The PDK used here is IHP SG13G2 with a modified .lib file: the timing, capacitance and power values were changed, while the .lef, .gds and wire RC files are unchanged. All results below are for the modified .lib, and differ from what the original PDK gives.

## src/rtl/seq_mul_pkg.sv

```systemverilog
// Shared types and helpers for the sequential shift-add multiplier.
package seq_mul_pkg;

  typedef enum logic [1:0] {
    IDLE   = 2'd0,
    RUN    = 2'd1,
    FINISH = 2'd2
  } state_e;

  // Cycles from the accepting edge to the edge that raises done.
  function automatic int seq_mul_latency(input int width);
    return width + 1;
  endfunction

endpackage

```

## src/rtl/seq_multiplier_cond_negate.sv

```systemverilog
// Two's-complement conditional negation: result = neg ? -value : value.
module cond_negate #(
  parameter int N = 8
) (
  input  logic         neg,
  input  logic [N-1:0] value,
  output logic [N-1:0] result
);

  localparam logic [N-1:0] ONE = {{(N-1){1'b0}}, 1'b1};

  assign result = neg ? (~value + ONE) : value;

endmodule

```

## src/rtl/seq_multiplier.sv

```systemverilog
// Multi-cycle shift-add multiplier, signed or unsigned, fixed latency WIDTH+1
// from the accepting edge, with a start/done/busy handshake.
import seq_mul_pkg::*;

module seq_multiplier #(
  parameter int WIDTH = 8
) (
  input  logic               clk,
  input  logic               rst,
  input  logic               start,
  input  logic               signed_mode,
  input  logic [WIDTH-1:0]   multiplier,
  input  logic [WIDTH-1:0]   multiplicand,
  output logic [2*WIDTH-1:0] product,
  output logic               done,
  output logic               busy
);

  localparam int CW = $clog2(WIDTH + 1);
  localparam logic [CW-1:0] LAST_CNT = CW'(WIDTH - 1);
  localparam logic [CW-1:0] CNT_ONE  = CW'(1);

  state_e             state_r, state_nxt_s;
  logic [CW-1:0]      cnt_r;
  logic [WIDTH-1:0]   acc_r;
  logic [WIDTH-1:0]   mplr_r;
  logic [WIDTH-1:0]   mcand_r;
  logic               neg_r;
  logic [2*WIDTH-1:0] product_r;
  logic               done_r;
  logic               busy_r;

  logic [WIDTH-1:0]   a_mag_s;
  logic [WIDTH-1:0]   b_mag_s;
  logic [WIDTH:0]     sum_s;
  logic [2*WIDTH-1:0] res_s;

  cond_negate #(.N(WIDTH)) u_neg_a (
    .neg    (signed_mode & multiplier[WIDTH-1]),
    .value  (multiplier),
    .result (a_mag_s)
  );

  cond_negate #(.N(WIDTH)) u_neg_b (
    .neg    (signed_mode & multiplicand[WIDTH-1]),
    .value  (multiplicand),
    .result (b_mag_s)
  );

  cond_negate #(.N(2*WIDTH)) u_neg_res (
    .neg    (neg_r),
    .value  ({acc_r, mplr_r}),
    .result (res_s)
  );

  // The extra MSB of the sum is the carry that shifts back into the accumulator.
  assign sum_s = {1'b0, acc_r} + (mplr_r[0] ? {1'b0, mcand_r} : {(WIDTH+1){1'b0}});

  // State register.
  always_ff @(posedge clk or negedge rst) begin
    if (!rst) begin
      state_r <= IDLE;
    end else begin
      state_r <= state_nxt_s;
    end
  end

  // Next-state logic.
  always_comb begin
    state_nxt_s = state_r;
    case (state_r)
      IDLE: begin
        if (start) state_nxt_s = RUN;
        else       state_nxt_s = IDLE;
      end
      RUN: begin
        if (cnt_r == LAST_CNT) state_nxt_s = FINISH;
        else                   state_nxt_s = RUN;
      end
      FINISH:  state_nxt_s = IDLE;
      default: state_nxt_s = IDLE;
    endcase
  end

  // Datapath and registered handshake outputs.
  always_ff @(posedge clk or negedge rst) begin
    if (!rst) begin
      cnt_r     <= {CW{1'b0}};
      acc_r     <= {WIDTH{1'b0}};
      mplr_r    <= {WIDTH{1'b0}};
      mcand_r   <= {WIDTH{1'b0}};
      neg_r     <= 1'b0;
      product_r <= {(2*WIDTH){1'b0}};
      done_r    <= 1'b0;
      busy_r    <= 1'b0;
    end else begin
      done_r <= 1'b0;
      case (state_r)
        IDLE: begin
          if (start) begin
            mplr_r  <= a_mag_s;
            mcand_r <= b_mag_s;
            neg_r   <= signed_mode & (multiplier[WIDTH-1] ^ multiplicand[WIDTH-1]);
            acc_r   <= {WIDTH{1'b0}};
            cnt_r   <= {CW{1'b0}};
            busy_r  <= 1'b1;
          end else begin
            busy_r  <= 1'b0;
          end
        end
        RUN: begin
          acc_r  <= sum_s[WIDTH:1];
          mplr_r <= {sum_s[0], mplr_r[WIDTH-1:1]};
          cnt_r  <= cnt_r + CNT_ONE;
        end
        FINISH: begin
          product_r <= res_s;
          done_r    <= 1'b1;
          busy_r    <= 1'b0;
        end
        default: begin
          busy_r <= 1'b0;
        end
      endcase
    end
  end

  assign product = product_r;
  assign done    = done_r;
  assign busy    = busy_r;

endmodule

```

## config.mk

```make
export PLATFORM = ihp-sg13g2
export DESIGN_NAME = seq_multiplier
export DESIGN_NICKNAME = d
export VERILOG_FILES = /design/src/rtl/seq_mul_pkg.sv /design/src/rtl/seq_multiplier_cond_negate.sv /design/src/rtl/seq_multiplier.sv
export SDC_FILE = /design/constraint.sdc
export NUM_CORES = 1
export LEC_CHECK = 0
export ABC_AREA = 1
export CORE_ASPECT_RATIO = 0.5
export CORE_MARGIN = 20
export CORE_UTILIZATION = 45
export DETAILED_ROUTE_END_ITERATION = 12
export DONT_BUFFER_PORTS = 1
export LIB_FILES = /design/modified/sg13g2_stdcell_typ_1p20V_25C.lib
export PLACE_DENSITY = 0.73
export SYNTH_ARGS = -nofsm -noshare
export SYNTH_HDL_FRONTEND = slang
export SYNTH_SLANG_ARGS = --single-unit
export TNS_END_PERCENT = 1
```

## constraint.sdc

```tcl
create_clock -name clk -period 1.3 [get_ports clk]
set_clock_uncertainty 0.2 [all_clocks]
set_input_delay 0.13 -clock clk [delete_from_list [all_inputs] [get_ports clk]]
set_output_delay 0.13 -clock clk [all_outputs]
set_load 0.05 [all_outputs]
```

## ihp-sg13g2_excerpts/config.mk

```make
# From ihp-sg13g2/config.mk (excerpt)
# A value set with ?= is a default, which the design's own settings replace.
export DONT_USE_CELLS += \
sg13g2_lgcp_1 \
sg13g2_sighold \
sg13g2_slgcp_1 \
sg13g2_dfrbp_2
export MIN_ROUTING_LAYER    ?= Metal2
export MAX_ROUTING_LAYER    ?= Metal5
```

## ihp-sg13g2_excerpts/tech.lef

```lef
# From ihp-sg13g2/lef/sg13g2_tech.lef (excerpt)
LAYER Metal1
  TYPE ROUTING ;
  DIRECTION HORIZONTAL ;
  PITCH 0.42 ;
  WIDTH 0.16 ;
END Metal1
LAYER Metal2
  TYPE ROUTING ;
  DIRECTION VERTICAL ;
  PITCH 0.48 ;
  WIDTH 0.20 ;
END Metal2
LAYER Metal3
  TYPE ROUTING ;
  DIRECTION HORIZONTAL ;
  PITCH 0.42 ;
  WIDTH 0.20 ;
END Metal3
LAYER Metal4
  TYPE ROUTING ;
  DIRECTION VERTICAL ;
  PITCH 0.48 ;
  WIDTH 0.20 ;
END Metal4
LAYER Metal5
  TYPE ROUTING ;
  DIRECTION HORIZONTAL ;
  PITCH 0.42 ;
  WIDTH 0.20 ;
END Metal5
# From ihp-sg13g2/lef/sg13g2_stdcell.lef (excerpt)
SITE CoreSite
  CLASS CORE ;
  SIZE 0.48 BY 3.78 ;
END CoreSite
```

## ihp-sg13g2_excerpts/setRC.tcl

```tcl
# From ihp-sg13g2/setRC.tcl (excerpt)
# kohm/um and pF/um, for estimates until the routed wires are extracted.
set_layer_rc -layer Metal2 -resistance 2.53519E-03 -capacitance 1.69121E-04
set_layer_rc -layer Metal3 -resistance 1.54329E-03 -capacitance 1.82832E-04
set_layer_rc -layer Metal4 -resistance 6.31424E-04 -capacitance 1.66454E-04
set_layer_rc -layer Metal5 -resistance 6.84051E-04 -capacitance 8.57431E-05
set_wire_rc -signal -resistance 2.07259E-03 -capacitance 1.73072E-04
set_wire_rc -clock -resistance 2.48603E-03 -capacitance 1.44812E-04
```

## ihp-sg13g2_excerpts/modified/cells.lib

```liberty
/* modified .lib (not the original values) */
/* An excerpt, not the whole library; the values are the modified ones that the flow read. It holds,
   for a selection of cell families, the type with the most instances after synthesis of the first
   run. It also covers part of the worst setup path after layout of the first run. Delay tables are
   given for some arcs of that path, cut to the rows and columns near its slews and loads. The other
   tables are samples, cut to their first index points. Everything else is left out. */
/* /design/modified/sg13g2_stdcell_typ_1p20V_25C.lib (modified) */
library (sg13g2_stdcell_typ_1p20V_25C) {
  delay_model : table_lookup;
  capacitive_load_unit (1,pf);
  leakage_power_unit : "1pW";
  time_unit : "1ns";
  voltage_unit : "1V";
  input_threshold_pct_fall : 50;
  input_threshold_pct_rise : 50;
  nom_voltage : 1.2;
  output_threshold_pct_fall : 50;
  output_threshold_pct_rise : 50;
  slew_lower_threshold_pct_fall : 20;
  slew_lower_threshold_pct_rise : 20;
  slew_upper_threshold_pct_fall : 80;
  slew_upper_threshold_pct_rise : 80;
  power_lut_template (POWER_7x7ds1) {
    variable_1 : input_transition_time;
    variable_2 : total_output_net_capacitance;
  }
  lu_table_template (TIMING_DELAY_7x7ds1) {
    variable_1 : input_net_transition;
    variable_2 : total_output_net_capacitance;
  }
  power_lut_template (passive_POWER_7x1ds1) {
    variable_1 : input_transition_time;
  }
  cell (sg13g2_a21oi_1) {
    area : 9.072;
    cell_leakage_power : 146.531;
    pin (Y) {
      direction : "output";
      function : "!((A1*A2)+B1)";
      timing () {
        related_pin : "A1";
        timing_sense : negative_unate;
        timing_type : combinational;
        cell_rise (TIMING_DELAY_7x7ds1) {
          index_1 ("0.0186, 0.0966, 0.174");
          index_2 ("0.001, 0.0234, 0.039");
          values ( \
            "0.0342444, 0.130453, 0.196177", \
            "0.0530329, 0.154148, 0.220182", \
            "0.0633177, 0.17407, 0.240944" \
          );
        }
      }
    }
    pin (A1) {
      direction : "input";
      capacitance : 0.00449074;
      rise_capacitance : 0.00444902;
      fall_capacitance : 0.00453246;
    }
    pin (A2) {
      direction : "input";
      capacitance : 0.00454374;
      rise_capacitance : 0.00461277;
      fall_capacitance : 0.00447471;
    }
    pin (B1) {
      direction : "input";
      capacitance : 0.00428865;
      rise_capacitance : 0.00439371;
      fall_capacitance : 0.00418361;
    }
  }
  cell (sg13g2_and2_1) {
    area : 9.072;
    cell_leakage_power : 284.853;
    pin (X) {
      direction : "output";
      function : "(A*B)";
      timing () {
        related_pin : "A";
        timing_sense : positive_unate;
        timing_type : combinational;
        cell_rise (TIMING_DELAY_7x7ds1) {
          index_1 ("0.0186, 0.0966");
          index_2 ("0.001, 0.0234");
          values ( \
            "0.0444193, 0.0905049", \
            "0.0659864, 0.112724" \
          );
        }
      }
    }
    pin (A) {
      direction : "input";
      capacitance : 0.00302565;
      rise_capacitance : 0.0030278;
      fall_capacitance : 0.00302348;
    }
    pin (B) {
      direction : "input";
      capacitance : 0.00301798;
      rise_capacitance : 0.0030815;
      fall_capacitance : 0.00295446;
    }
  }
  cell (sg13g2_buf_1) {
    area : 7.2576;
    cell_leakage_power : 107.007;
    pin (X) {
      direction : "output";
      function : "A";
    }
    pin (A) {
      direction : "input";
      capacitance : 0.002535;
      rise_capacitance : 0.00256786;
      fall_capacitance : 0.00250214;
    }
  }
  cell (sg13g2_buf_2) {
    area : 9.072;
    pin (X) {
      direction : "output";
      function : "A";
      timing () {
        related_pin : "A";
        timing_sense : positive_unate;
        timing_type : combinational;
        cell_fall (TIMING_DELAY_7x7ds1) {
          index_1 ("0.0186, 0.0966");
          index_2 ("0.001, 0.0468, 0.078");
          values ( \
            "0.0500591, 0.100506, 0.129319", \
            "0.0798095, 0.131322, 0.160205" \
          );
        }
      }
    }
    pin (A) {
      direction : "input";
      capacitance : 0.00293357;
      rise_capacitance : 0.00298256;
      fall_capacitance : 0.00288458;
    }
  }
  cell (sg13g2_dfrbpq_1) {
    area : 48.9888;
    cell_leakage_power : 653.46;
    pin (Q) {
      direction : "output";
      function : "IQ";
      timing () {
        related_pin : "CLK";
        timing_sense : non_unate;
        timing_type : rising_edge;
        cell_fall (TIMING_DELAY_7x7ds1) {
          index_1 ("0.0186, 0.0966");
          index_2 ("0.001, 0.0234");
          values ( \
            "0.0894853, 0.121288", \
            "0.111299, 0.143175" \
          );
        }
      }
    }
    pin (CLK) {
      direction : "input";
      capacitance : 0.00310204;
      rise_capacitance : 0.00332567;
      fall_capacitance : 0.00284114;
      internal_power () {
        rise_power (passive_POWER_7x1ds1) {
          index_1 ("0.0186, 0.0966");
          values ( \
            "0.0128143, 0.0123662" \
          );
        }
      }
    }
    pin (D) {
      direction : "input";
      capacitance : 0.00158997;
      rise_capacitance : 0.00157867;
      fall_capacitance : 0.00160129;
    }
    pin (RESET_B) {
      direction : "input";
      capacitance : 0.00569706;
      rise_capacitance : 0.00570818;
      fall_capacitance : 0.00568779;
    }
    ff (IQ,IQN) {
      clear : "RESET_B'";
      clocked_on : "CLK";
      next_state : "D";
    }
  }
  cell (sg13g2_inv_1) {
    area : 5.4432;
    cell_leakage_power : 86.3144;
    pin (Y) {
      direction : "output";
      function : "!(A)";
      timing () {
        related_pin : "A";
        timing_sense : negative_unate;
        timing_type : combinational;
        cell_rise (TIMING_DELAY_7x7ds1) {
          index_1 ("0.0186, 0.0966, 0.174");
          index_2 ("0.001, 0.0234, 0.039");
          values ( \
            "0.0187139, 0.0772562, 0.116605", \
            "0.0362484, 0.115915, 0.156831", \
            "0.045008, 0.146537, 0.192226" \
          );
        }
      }
    }
    pin (A) {
      direction : "input";
      capacitance : 0.00346961;
      rise_capacitance : 0.00353223;
      fall_capacitance : 0.00340701;
    }
  }
  cell (sg13g2_mux2_1) {
    area : 18.144;
    cell_leakage_power : 263.583;
    pin (X) {
      direction : "output";
      function : "(!S*A0)+(S*A1)";
      timing () {
        related_pin : "A0";
        timing_sense : positive_unate;
        timing_type : combinational;
        cell_rise (TIMING_DELAY_7x7ds1) {
          index_1 ("0.0186, 0.0966, 0.174");
          index_2 ("0.001, 0.0234");
          values ( \
            "0.0575442, 0.108982", \
            "0.0834113, 0.135091", \
            "0.101014, 0.153344" \
          );
        }
      }
    }
    pin (A0) {
      direction : "input";
      capacitance : 0.00389277;
      rise_capacitance : 0.00395221;
      fall_capacitance : 0.00383331;
    }
    pin (A1) {
      direction : "input";
      capacitance : 0.00403845;
      rise_capacitance : 0.00409766;
      fall_capacitance : 0.00397925;
    }
    pin (S) {
      direction : "input";
      capacitance : 0.00707043;
      rise_capacitance : 0.00713523;
      fall_capacitance : 0.00700564;
    }
  }
  cell (sg13g2_nand2_1) {
    area : 7.2576;
    cell_leakage_power : 144.617;
    pin (Y) {
      direction : "output";
      function : "!(A*B)";
      internal_power () {
        related_pin : "B";
        rise_power (POWER_7x7ds1) {
          index_1 ("0.0186, 0.0966, 0.174");
          index_2 ("0.001, 0.0234, 0.039");
          values ( \
            "0.00214833, 0.00231082, 0.00228364", \
            "0.00198032, 0.00216089, 0.00216662", \
            "0.00210844, 0.00209298, 0.00213385" \
          );
        }
      }
    }
    pin (A) {
      direction : "input";
      capacitance : 0.00303023;
      rise_capacitance : 0.00307402;
      fall_capacitance : 0.00298643;
    }
    pin (B) {
      direction : "input";
      capacitance : 0.00312703;
      rise_capacitance : 0.00325083;
      fall_capacitance : 0.00300321;
    }
  }
  cell (sg13g2_nand3_1) {
    area : 9.072;
    pin (Y) {
      direction : "output";
      function : "!(A*B*C)";
      timing () {
        related_pin : "B";
        timing_sense : negative_unate;
        timing_type : combinational;
        cell_fall (TIMING_DELAY_7x7ds1) {
          index_1 ("0.0186, 0.0966, 0.174");
          index_2 ("0.001, 0.0234");
          values ( \
            "0.0533148, 0.188643", \
            "0.0793009, 0.223065", \
            "0.0964369, 0.254611" \
          );
        }
      }
    }
    pin (A) {
      direction : "input";
      capacitance : 0.00302376;
      rise_capacitance : 0.00306153;
      fall_capacitance : 0.00298599;
    }
    pin (B) {
      direction : "input";
      capacitance : 0.00315996;
      rise_capacitance : 0.00327066;
      fall_capacitance : 0.00304927;
    }
    pin (C) {
      direction : "input";
      capacitance : 0.00312813;
      rise_capacitance : 0.00325526;
      fall_capacitance : 0.00300099;
    }
  }
  cell (sg13g2_nor2_1) {
    area : 7.2576;
    cell_leakage_power : 131.848;
    pin (Y) {
      direction : "output";
      function : "!(A+B)";
    }
    pin (A) {
      direction : "input";
      capacitance : 0.00352719;
      rise_capacitance : 0.00349413;
      fall_capacitance : 0.00356025;
    }
    pin (B) {
      direction : "input";
      capacitance : 0.00338611;
      rise_capacitance : 0.00347161;
      fall_capacitance : 0.00330059;
    }
  }
  cell (sg13g2_nor3_2) {
    area : 16.3296;
    pin (Y) {
      direction : "output";
      function : "!(A+B+C)";
      timing () {
        related_pin : "C";
        timing_sense : negative_unate;
        timing_type : combinational;
        cell_rise (TIMING_DELAY_7x7ds1) {
          index_1 ("0.0186, 0.0966, 0.174");
          index_2 ("0.001, 0.0468");
          values ( \
            "0.0375013, 0.205356", \
            "0.0563172, 0.2291", \
            "0.0678708, 0.253893" \
          );
        }
      }
    }
    pin (A) {
      direction : "input";
      capacitance : 0.00668124;
      rise_capacitance : 0.00660494;
      fall_capacitance : 0.00675755;
    }
    pin (B) {
      direction : "input";
      capacitance : 0.00667209;
      rise_capacitance : 0.00667017;
      fall_capacitance : 0.00667399;
    }
    pin (C) {
      direction : "input";
      capacitance : 0.00646335;
      rise_capacitance : 0.00666205;
      fall_capacitance : 0.00626463;
    }
  }
  cell (sg13g2_o21ai_1) {
    area : 9.072;
    cell_leakage_power : 135.505;
    pin (Y) {
      direction : "output";
      function : "!((A1+A2)*B1)";
      timing () {
        related_pin : "A2";
        timing_sense : negative_unate;
        timing_type : combinational;
        cell_fall (TIMING_DELAY_7x7ds1) {
          index_1 ("0.0186, 0.0966");
          index_2 ("0.001, 0.0234, 0.039");
          values ( \
            "0.0239867, 0.0815405, 0.120695", \
            "0.038165, 0.102932, 0.142592" \
          );
        }
      }
      internal_power () {
        related_pin : "B1";
        rise_power (POWER_7x7ds1) {
          index_1 ("0.0186, 0.0966, 0.174");
          index_2 ("0.001, 0.0234, 0.039");
          values ( \
            "0.00288265, 0.00375682, 0.00374384", \
            "0.0026216, 0.00335506, 0.0034214", \
            "0.00287399, 0.00310884, 0.00334094" \
          );
        }
      }
    }
    pin (A1) {
      direction : "input";
      capacitance : 0.00401214;
      rise_capacitance : 0.00412237;
      fall_capacitance : 0.00390191;
    }
    pin (A2) {
      direction : "input";
      capacitance : 0.00397531;
      rise_capacitance : 0.00419777;
      fall_capacitance : 0.00375286;
    }
    pin (B1) {
      direction : "input";
      capacitance : 0.00381946;
      rise_capacitance : 0.00392655;
      fall_capacitance : 0.00371237;
    }
  }
  cell (sg13g2_xnor2_1) {
    area : 14.5152;
    cell_leakage_power : 346.685;
    pin (Y) {
      direction : "output";
      function : "!(A^B)";
      timing () {
        related_pin : "A";
        timing_sense : non_unate;
        timing_type : combinational;
        cell_rise (TIMING_DELAY_7x7ds1) {
          index_1 ("0.0186, 0.0966, 0.174");
          index_2 ("0.001, 0.0234, 0.039");
          values ( \
            "0.0391652, 0.134219, 0.19897", \
            "0.0589952, 0.15738, 0.222393", \
            "0.071314, 0.177384, 0.242959" \
          );
        }
      }
    }
    pin (A) {
      direction : "input";
      capacitance : 0.00826403;
      rise_capacitance : 0.00831282;
      fall_capacitance : 0.00821524;
    }
    pin (B) {
      direction : "input";
      capacitance : 0.00747982;
      rise_capacitance : 0.00751113;
      fall_capacitance : 0.0074485;
    }
  }
}
```

Results with the modified .lib:
; Use of the excerpt's cells after synthesis of the first run
[synth_cells_by_type]
columns = cell, n, total_area_um2
row1 = o21ai_1, 60, 544.3
row2 = nand2_1, 51, 370.1
row3 = dfrbpq_1, 49, 2400.5
row4 = inv_1, 30, 163.3
row5 = nor2_1, 23, 166.9
row6 = xnor2_1, 18, 261.3
row7 = a21oi_1, 15, 136.1
row8 = nand3_1, 8, 72.6
row9 = buf_1, 8, 58.1
row10 = and2_1, 5, 45.4
row11 = mux2_1, 3, 54.4
row12 = nor3_2, 3, 49.0
row13 = other types (10), 41, 473.2
row14 = all cells, 314, 4795.1

; Cell delays on the worst setup path of the routed design of the first run
; With extracted wires. A load is pins plus wire; the timer also models wire resistance, so a delay can differ from the table's value at that load.
[layout_launch]
path_type = reg2reg
launch_clock_arrival_ns = 0.1451
[layout_arcs]
columns = cell, arc, edges, input_wire_delay_ns, input_slew_ns, load_pF, cell_delay_ns
row1 = dfrbpq_1, CLK -> Q, rise -> fall, 0.0000, 0.0258, 0.0101, 0.1044
row2 = nor2_2, A -> Y, fall -> rise, 0.0000, 0.0230, 0.0132, 0.0626
row3 = nand3_1, A -> Y, rise -> fall, 0.0001, 0.0573, 0.0116, 0.1236
row4 = nor3_2, C -> Y, fall -> rise, 0.0001, 0.1188, 0.0078, 0.0858
row5 = nand3_1, B -> Y, rise -> fall, 0.0001, 0.0785, 0.0119, 0.1420
row6 = nor3_2, C -> Y, fall -> rise, 0.0001, 0.1208, 0.0080, 0.0870
row7 = nand3_1, A -> Y, rise -> fall, 0.0001, 0.0796, 0.0060, 0.0961
row8 = buf_2, A -> X, fall -> fall, 0.0001, 0.0797, 0.0201, 0.0946
row9 = nor3_2, C -> Y, fall -> rise, 0.0002, 0.0360, 0.0100, 0.0749
row10 = buf_2, A -> X, rise -> rise, 0.0001, 0.0786, 0.0119, 0.0834
row11 = o21ai_1, A2 -> Y, rise -> fall, 0.0001, 0.0304, 0.0077, 0.0437
row12 = o21ai_1, B1 -> Y, fall -> rise, 0.0001, 0.0408, 0.0049, 0.0290
row13 = o21ai_1, A2 -> Y, rise -> fall, 0.0000, 0.0566, 0.0020, 0.0335
[layout_path_end]
arrival_ns = 1.2070
t_required_ns = 1.1786
path_slack_ns = -0.0283

Results with the modified .lib:
==> results of run 1 <==
through the flow:
step | cell area, um^2 | utilization [%]
after detailed placement | 4960 | 50.1
after CTS | 5680 | 57.4
final | 5780 | 58.4
after floorplan | 4800 | -
after global placement | 4960 | 50.1
after global routing | 5780 | 58.4
sequential cells by signal, summed over array words and instances (netlist names):
| name | flops |
|---|---|
| state_r | 2 |
| cnt_r | 4 |
| product | 16 |
| busy | 1 |
| neg_r | 1 |
| done | 1 |
| mcand_r | 8 |
| mplr_r | 8 |
| acc_r | 8 |
repair_timing:
item,4_1_cts,5_1_grt
gates resized for setup,2,5
pin swaps,3,4
endpoints found under the setup margin,3,7
endpoints found under the hold margin,70,49
cloned,0,0
hold buffers,27,2
setup buffers,2,3
layer usage:
layer / GRT usage [%] / wire (um) / part of all wire, %
Metal2: 14.8 / 4290 / 45
Metal4: 0.0881 / 386 / 4.1
Metal3: 11.2 / 4800 / 51
Metal5: 0 / 0 / 0
synthesized netlist by cell type:
cell type / count
sg13g2_xor2_1: 11
sg13g2_nor2_2: 1
sg13g2_mux2_1: 3
sg13g2_and3_2: 1
sg13g2_nand2b_1: 4
sg13g2_nand3b_1: 2
sg13g2_nor2b_1: 2
sg13g2_inv_1: 30
sg13g2_nor2_1: 23
sg13g2_dfrbpq_1: 49
sg13g2_inv_2: 3
sg13g2_nand3_1: 8
sg13g2_buf_4: 3
sg13g2_nand2_1: 51
sg13g2_a21oi_1: 15
sg13g2_nor3_1: 4
sg13g2_and2_1: 5
sg13g2_xnor2_1: 18
sg13g2_nor3_2: 3
sg13g2_buf_1: 8
sg13g2_o21ai_1: 60
sg13g2_a22oi_1: 10
where the power goes:
group,internal [mW],switching (mW)
registers,3.36,0.626
clock network,0.769,0.406
logic,1.13,1.12
worst reg2reg max path, delay by kind of cell, from the launching register on:
kind	cells	stage delay [ns]
flip-flops	1	0.10
AO/OA/AOI/OAI	3	0.10
buffers and inverters	2	0.17
AND/OR/NAND/NOR	7	0.68
kinds of logic after synthesis:
| family | synth area share [%] |
|---|---|
| compound gates | 16.5 |
| flops | 50.1 |
| simple gates | 17.6 |
| mux | 1.14 |
| buf+inv | 5.98 |
| xor+xnor | 8.78 |
cell type report:
cell class	instances	area [um^2]
clock buffers	9	212
clock inverters	7	38.1
fillers	531	4120
inverters	33	187
multi-input cells	221	2130
flip-flops and latches	49	2400
repair buffers	70	813
path summary, 6_finish.rpt:
check | start | end | slack, ns | depth (start not counted)
setup reg to reg | mplr_r[1] | product[14] | -0.03 | 12
hold / removal | mcand_r[3] | mcand_r[3] | -0.003 | 2
setup / recovery | mplr_r[1] | product[14] | -0.03 | 12
min in group asynchronous | rst | busy | 0.30 | 2
hold reg to reg | mcand_r[3] | mcand_r[3] | -0.003 | 2
max in group asynchronous | rst | product[13] | 0.55 | 2
==> impl_metrics.ini, run 1 <==
[drt]
wl_per_cell_um = 24.4
route.detailed.drc = 0
drtAntennaViolNets = 0
detail_route.wirelength_mm = 9.47
vias_per_cell = 6.00
drt_first_pass_iters = 4
dr.first_iter.drc_count = 131
via_count = 2335

[run_status]
failed_checks = hold timing, fanout limit, setup timing
outcome = finished with violations

[floorplanning]
nWellTaps = 0
die_y_um = 113
floorplan.rows = 18
initial_utilization_pct = 48.5
fp.dieW_um = 186
placeableCoreArea_mm2 = 0.00990
io-pin-count = 38
die_area_mm2 = 0.0210

[pwr]
total_power_mw = 7.41
power.density_mw_per_mm2 = 1280
peakVddDrop_v = 0.0112
cellLeakagePower_nw = 374

[global_routing]
grt_overflow_total = 0
grt_pass1_vias = 2412
grt_antenna_before_repair = 0
grt_first_pass_wirelength_mm = 15.1
grt_usage_pct = 6.43
pin_count_of_the_biggest_net_entering_global_routing = 50

[cts]
cts_inserted_buffers = 9
tritoncts = done
clock_latency_ns = 0.15
ctsHtreeMaxLevel = 3
max-clock-path-buffers = 2
numClockSinks = 49
clk_transition_reported_paths_ns = 0.03
cts_root_buf = sg13g2_buf_8

[run]
max_cap_violations = 0

[critical_path]
cp_cell_sequence = nor2_2, nand3_1, nor3_2, nand3_1, nor3_2, nand3_1, buf_2, nor3_2, buf_2, o21ai_1, o21ai_1, o21ai_1
critical_path.max_fanout = 3
critPathBufInv = 2
required_ns = 1.18
worst_path_cell_with_the_longest_stage_delay = sg13g2_nand3_1
worstSetupPathType = reg -> reg
critical_path.startpoint_type = flop
timing.critical_path.to_type = flop
timing.critical_path.max_delay_family = simple AND/OR/NAND/NOR gates
timing.critical_path.slowest_cell_delay_ns = 0.14
worst-endpoint-arrival_ns = 1.21

[sta]
period_utilisation_layout_pct = 102
tightestPinTransition_ns = 0.273
slew_viol_final = 0
hold_slack_ns = -0.00264
finalSetupViolCount = 4
slew-limit-headroom_pct = 89.1
setup_repair_after_global_routing_missed_its_margin = yes
timing.setup.tns_ns = -0.0649
setup_ws_ns = -0.0283
finalHoldViolCount = 1
fmax_mhz = 753
minimum_period_implied_by_the_final_worst_setup_slack_ns = 1.33
drv_fanout = 1

[yosys]
netlist_instances = 314
yosys_warnings = 1
flip_flop_and_latch_count_after_synthesis = 49
ys_seq_area_share_pct = 50.1
synth.distinct_cells = 22
mapped_area_mm2 = 0.00480
synth_top_cells_by_area = sg13g2_dfrbpq_1 (50%), sg13g2_o21ai_1 (11%), sg13g2_nand2_1 (7.7%)
netlist.area_leader.share_pct = 50.1
library_cell_occupying_the_most_area_in_the_post_synthesis_netlist = sg13g2_dfrbpq_1
syn-num-nets = 334
synthesized_area_per_cell_um2 = 15.3

[finish]
areaGrowthSynthToFinish_pct = 20.5
layout.cells.most_common = sg13g2_o21ai_1
finish.cell_count_without_fillers = 389
final_cell_mix = sg13g2_o21ai_1 (60), sg13g2_nand2_1 (50), sg13g2_dfrbpq_1 (49)
finalNetCount = 404
final_layout_size_suffix_gt1_share_pct = 6.94
num_antenna_cells = 0

[hold_path]
hold_path_class = reg -> reg

[placed_design]
buffer_ports.inserted = 0
place_congestion = 0.509
place_hpwl_mm = 7.07
placement.setup.worst_slack_ns = -0.0237
dpl.cell_count = 339
(Power assumes the default switching activity.)
==> run 2: changes to the inputs <==
CELL_PAD_IN_SITES_DETAIL_PLACEMENT = 0   (was not set)
CELL_PAD_IN_SITES_GLOBAL_PLACEMENT = 1   (was not set)
CORE_UTILIZATION = 39   (was 45)
PLACE_DENSITY = 0.76   (was 0.73)
clock period = 1.4 ns   (was 1.3 ns; I/O delays follow)
Results with the modified .lib:
==> run 2 against run 1 <==
- the run ends with fanout limit, setup timing unresolved
- design area rose by 0.25%
- first-iteration DRC count fell by 42%
- critical path depth did not move
- fmax fell by 6.7%
- critical path type unchanged
- largest cell class unchanged
==> impl_metrics.ini, run 2 (synthesized netlist as in run 1, its figures left out) <==
[critical_path]
timing.rr.start = mplr_r[1]
worst_case_register_to_register_setup_slack_ns = -0.02
required_ns = 1.28
rr_worst_depth = 12
cp_cell_sequence = nor2_2, nand3_1, buf_1, nor3_2, nand3_1, nor3_2, nand3_1, nor3_2, buf_2, o21ai_1, o21ai_1, o21ai_1
critical_path.max_fanout = 5
worstSetupPathType = reg -> reg
timing.rr.end = product[14]
timing.critical_path.slowest_cell_delay_ns = 0.15
timing.critical_path.to_type = flop
worst_path_cell_with_the_longest_stage_delay = sg13g2_nand3_1
critical_path.startpoint_type = flop
worst-endpoint-arrival_ns = 1.30

[floorplanning]
io-pin-count = 38
nWellTaps = 0
initial_utilization_pct = 40.5
placeableCoreArea_mm2 = 0.0118
die_area_mm2 = 0.0233
die_y_um = 118
floorplan.rows = 20
fp.dieW_um = 197

[cts]
tritoncts = done
ctsHtreeMaxLevel = 3
numClockSinks = 49
clock_latency_ns = 0.15
cts_inserted_buffers = 9
max-clock-path-buffers = 2
clk_transition_reported_paths_ns = 0.03
cts_root_buf = sg13g2_buf_8

[sta]
minimum_period_implied_by_the_final_worst_setup_slack_ns = 1.42
drv_fanout = 1
slew-limit-headroom_pct = 87.1
tightestPinTransition_ns = 0.323
period_utilisation_layout_pct = 102
finalHoldViolCount = 0
finalSetupViolCount = 3
slew_viol_final = 0
fmax_mhz = 703
setup_ws_ns = -0.0230
setup_repair_after_global_routing_missed_its_margin = yes

[global_routing]
grt_pass1_vias = 2368
pin_count_of_the_biggest_net_entering_global_routing = 50
grt_overflow_total = 0
grt_antenna_before_repair = 0
grt_usage_pct = 5.68
grt_first_pass_wirelength_mm = 14.9

[finish]
num_antenna_cells = 0
areaGrowthSynthToFinish_pct = 20.8
fin_area_mm2 = 0.00580
final_layout_size_suffix_gt1_share_pct = 7.11
filler_instances = 710
layout.cells.most_common = sg13g2_o21ai_1
finalNetCount = 409
final_cell_mix = sg13g2_o21ai_1 (60), sg13g2_nand2_1 (51), sg13g2_dfrbpq_1 (46)
finish.cell_count_without_fillers = 394
largest_register_ffs = 16

[run]
max_cap_violations = 0

[placed_design]
buffer_ports.inserted = 0
place_hpwl_mm = 7.07
place_congestion = 0.498
area_of_placed_instances_mm2 = 0.00488
dpl.cell_count = 328
placement.setup.worst_slack_ns = -0.00920

[hold_path]
hold_path_class = reg -> reg
origin_of_the_worst_min_delay_path = acc_r[6]
min_delay_worst_endpoint = acc_r[6]
min_path_cells = 2

[pwr]
p_clk_share_pct = 15.8
power.share.switching_pct = 29.0
switching_component_of_the_power_mw = 2.04
comb_power_share_pct = 31.1
sequentialPowerShare_pct = 53.2
intPower_mw = 4.99
peakVddDrop_v = 0.0110
cellLeakagePower_nw = 521
power.density_mw_per_mm2 = 1210

[drt]
route.detailed.drc = 0
dr.first_iter.drc_count = 76
detail_route.wirelength_mm = 9.67
drt_first_pass_iters = 4
wl_per_cell_um = 24.6
vias_per_cell = 5.74
drtAntennaViolNets = 0
via_count = 2260

[run_status]
outcome = finished with violations
failed_checks = fanout limit, setup timing
==> run 2: worst max path at each step <==
| stage | start | end | slack (ns) | depth (start not counted) |
|---|---|---|---|---|
| after floorplan | mplr_r[1] | product[15] | 0.05 | 10 |
| after global routing | mplr_r[1] | product[13] | -0.15 | 11 |
| after CTS | mplr_r[0] | product[5] | 0.002 | 18 |
| after global placement | mplr_r[0] | product[15] | 0.05 | 10 |
| after detailed placement | mplr_r[0] | product[15] | -0.009 | 10 |
| final | mplr_r[1] | product[14] | -0.02 | 12 |
==> run 2: repair_timing <==
item                                    in CTS  in global routing
endpoints found under the setup margin       2                  7
hold buffers                                26                  2
setup buffers                               15                 10
pin swaps                                    5                  8
gates resized for setup                      1                  5
gates cloned                                 0                  0
hold endpoints to repair                    68                 49
==> run 2: power groups by stage <==
stage                     Sequential [mW]  Clock, mW  Combinational [mW]
after detailed placement             3.77          0                1.75
after floorplan                      3.67          0                1.39
after global routing                 3.80       1.17                2.40
final                                3.74       1.11                2.18
after global placement               3.75          0                1.70
after CTS                            3.75       1.12                2.08
==> run 2: area by class of cell <==
class	count	area [um^2]	area share, %
clock buffer	9	212	3.66
clock inverter	7	38.1	0.657
inverter	33	185	3.19
multi-input combinational	221	2120	36.5
sequential	49	2410	41.5
timing repair buffer	75	838	14.5
==> run 2: layer usage <==
layer   wire [um]  track usage [%]
Metal4        155                0
Metal3       5210             11.0
Metal5          0                0
Metal2       4310             11.7
==> run 2: through the flow <==
| step | hold slack [ns] | power (mW) | setup TNS, ns | utilization, % |
|---|---|---|---|---|
| detailed placement | -0.0322 | 5.52 | -0.00920 | 41.3 |
| floorplan | -0.0445 | 5.06 | 0 | - |
| CTS | -0.139 | 6.95 | 0 | 47.9 |
| global route | 0.0118 | 7.36 | -0.565 | 49.0 |
| global placement | -0.0387 | 5.45 | 0 | 41.3 |
| finish | 0.000903 | 7.03 | -0.0573 | 49.0 |
==> run 2: critical path: cells and delay by family (launching register included) <==
kind / cells / cell delay [ns]
AND/OR/NAND/NOR: 7 / 0.77
buffers and inverters: 2 / 0.17
flip-flops: 1 / 0.12
AO/OA/AOI/OAI: 3 / 0.10
==> run 3: changes to the inputs <==
CORE_UTILIZATION = 35   (was 39)
PLACE_DENSITY = 0.7   (was 0.76)
Results with the modified .lib:
==> run 3 against run 2 <==
- the run ends with hold timing, fanout limit unresolved
- combinational power about the same
- flip-flop and latch count unchanged
- non-clock buffer count rose by 1
- highest routed layer unchanged
==> impl_metrics.ini, run 3 (synthesized netlist as in run 1, its figures left out) <==
[pwr]
cellLeakagePower_nw = 622
power.share.switching_pct = 28.8
p_clk_share_pct = 15.9
switching_component_of_the_power_mw = 2.01
sequentialPowerShare_pct = 53.3
power.density_mw_per_mm2 = 1200
comb_power_share_pct = 30.8
intPower_mw = 4.97
peakVddDrop_v = 0.0220

[cts]
numClockSinks = 49
tritoncts = done
ctsHtreeMaxLevel = 3
max-clock-path-buffers = 2
cts_root_buf = sg13g2_buf_8
clk_transition_reported_paths_ns = 0.03
cts_inserted_buffers = 9
clock_latency_ns = 0.15

[drt]
route.detailed.drc = 0
total_length_of_routed_metal3_wires_mm = 5.19
drt_first_pass_iters = 4
detail_route.wirelength_mm = 9.71
wl_per_cell_um = 24.6
detail_route.wirelength.metal2_mm = 4.36
wl_metal4_um = 163
vias_per_cell = 5.79
via_count = 2288
drtAntennaViolNets = 0
dr.first_iter.drc_count = 133

[run_status]
outcome = finished with violations
failed_checks = hold timing, fanout limit

[global_routing]
pin_count_of_the_biggest_net_entering_global_routing = 50
grt_overflow_total = 0
grt_antenna_before_repair = 0
grt_pass1_vias = 2381
grt_usage_pct = 5.26
grt_first_pass_wirelength_mm = 15.1

[placed_design]
place_congestion = 0.491
buffer_ports.inserted = 0
dpl.cell_count = 328
area_of_placed_instances_mm2 = 0.00488
place_hpwl_mm = 7.23

[sta]
slew-limit-headroom_pct = 89.7
hold_slack_ns = -0.000455
minimum_period_implied_by_the_final_worst_setup_slack_ns = 1.34
period_utilisation_layout_pct = 95.5
slew_viol_final = 0
finalHoldViolCount = 1
tightestPinTransition_ns = 0.257
drv_fanout = 1
finalSetupViolCount = 0
timing.setup.tns_ns = 0
setup_repair_after_global_routing_missed_its_margin = yes
fmax_mhz = 748

[critical_path]
worst-endpoint-arrival_ns = 1.21
worstSetupPathType = reg -> reg
required_ns = 1.28
critical_path.startpoint_type = flop
timing.critical_path.to_type = flop
critical_path.max_fanout = 4

[hold_path]
hold_path_class = reg -> reg

[floorplanning]
placeableCoreArea_mm2 = 0.0131
nWellTaps = 0
die_y_um = 123
io-pin-count = 38
die_area_mm2 = 0.0252
initial_utilization_pct = 36.6
floorplan.rows = 21
fp.dieW_um = 206

[finish]
fin_area_mm2 = 0.00581
layout.cells.most_common = sg13g2_o21ai_1
final_layout_size_suffix_gt1_share_pct = 5.57
largest_register_ffs = 16
num_antenna_cells = 0
fin_util_pct = 44.3
finish.cell_count_without_fillers = 395
areaGrowthSynthToFinish_pct = 21.2
finalNetCount = 410
final_cell_mix = sg13g2_o21ai_1 (60), sg13g2_nand2_1 (51), sg13g2_dfrbpq_1 (47)

[run]
max_cap_violations = 0
## run 3: power groups by stage
stage | combinational [mW] | clock (mW) | sequential [mW]
after floorplan | 1.39 | 0 | 3.67
after global placement | 1.71 | 0 | 3.75
after detailed placement | 1.74 | 0 | 3.76
after CTS | 2.05 | 1.13 | 3.74
after global routing | 2.38 | 1.17 | 3.78
final | 2.15 | 1.11 | 3.72
## run 3: cell type report
cell class | instances | area [um^2]
Fill cell | 810 | 7300
Clock inverter | 7 | 38.1
Timing Repair Buffer | 76 | 855
Inverter | 33 | 185
Multi-Input combinational cell | 221 | 2120
Sequential cell | 49 | 2400
Clock buffer | 9 | 212
## run 3: critical path: stages (launching register included)
cell and delay [ns]:
sg13g2_dfrbpq_2 0.11, sg13g2_nor2_2 0.05, sg13g2_nand3_1 0.13, sg13g2_nor3_2 0.09, sg13g2_nand3_1 0.12, sg13g2_buf_1 0.09
sg13g2_nor3_2 0.07, sg13g2_nand3_1 0.13, sg13g2_nor3_2 0.11, sg13g2_buf_2 0.09, sg13g2_o21ai_1 0.03, sg13g2_o21ai_1 0.03
sg13g2_o21ai_1 0.04
## run 3: timing repair
action / CTS / global route
setup buffers: 12 / 10
setup endpoints to repair: 1 / 8
hold buffers: 28 / 2
pin swaps: 7 / 8
endpoints found under the hold margin: 69 / 49
gates resized for setup: 1 / 2
## run 3: final timing paths
check	from	endpoint	slack [ns]	cells after the start
min in group asynchronous	rst	product[10]	0.32	2
hold / removal	mcand_r[1]	mcand_r[1]	-0.0005	2
setup / recovery	mplr_r[1]	product[14]	0.06	12
max in group asynchronous	rst	mcand_r[3]	0.66	2
hold reg to reg	mcand_r[1]	mcand_r[1]	-0.0005	2
setup reg to reg	mplr_r[1]	product[14]	0.06	12
## run 3: stage by stage
step	hold WS (ns)	power, mW	worst slack [ns]
6_report	-0.000455	6.99	0.0626
5_1_grt	0.00912	7.32	-0.0494
4_1_cts	-0.131	6.92	0.00744
3_5_place_dp	-0.0346	5.50	0.00502
3_3_place_gp	-0.0399	5.45	0.0513
2_1_floorplan	-0.0445	5.06	0.0465
## run 3: metal layers
| layer | share of wire [%] | up-vias | global-route usage (%) |
|---|---|---|---|
| Metal5 | 0 | - | 0 |
| Metal4 | 1.7 | 0 | 0 |
| Metal1 | - | 1235 | - |
| Metal2 | 45 | 1029 | 10.9 |
| Metal3 | 53 | 24 | 10.1 |
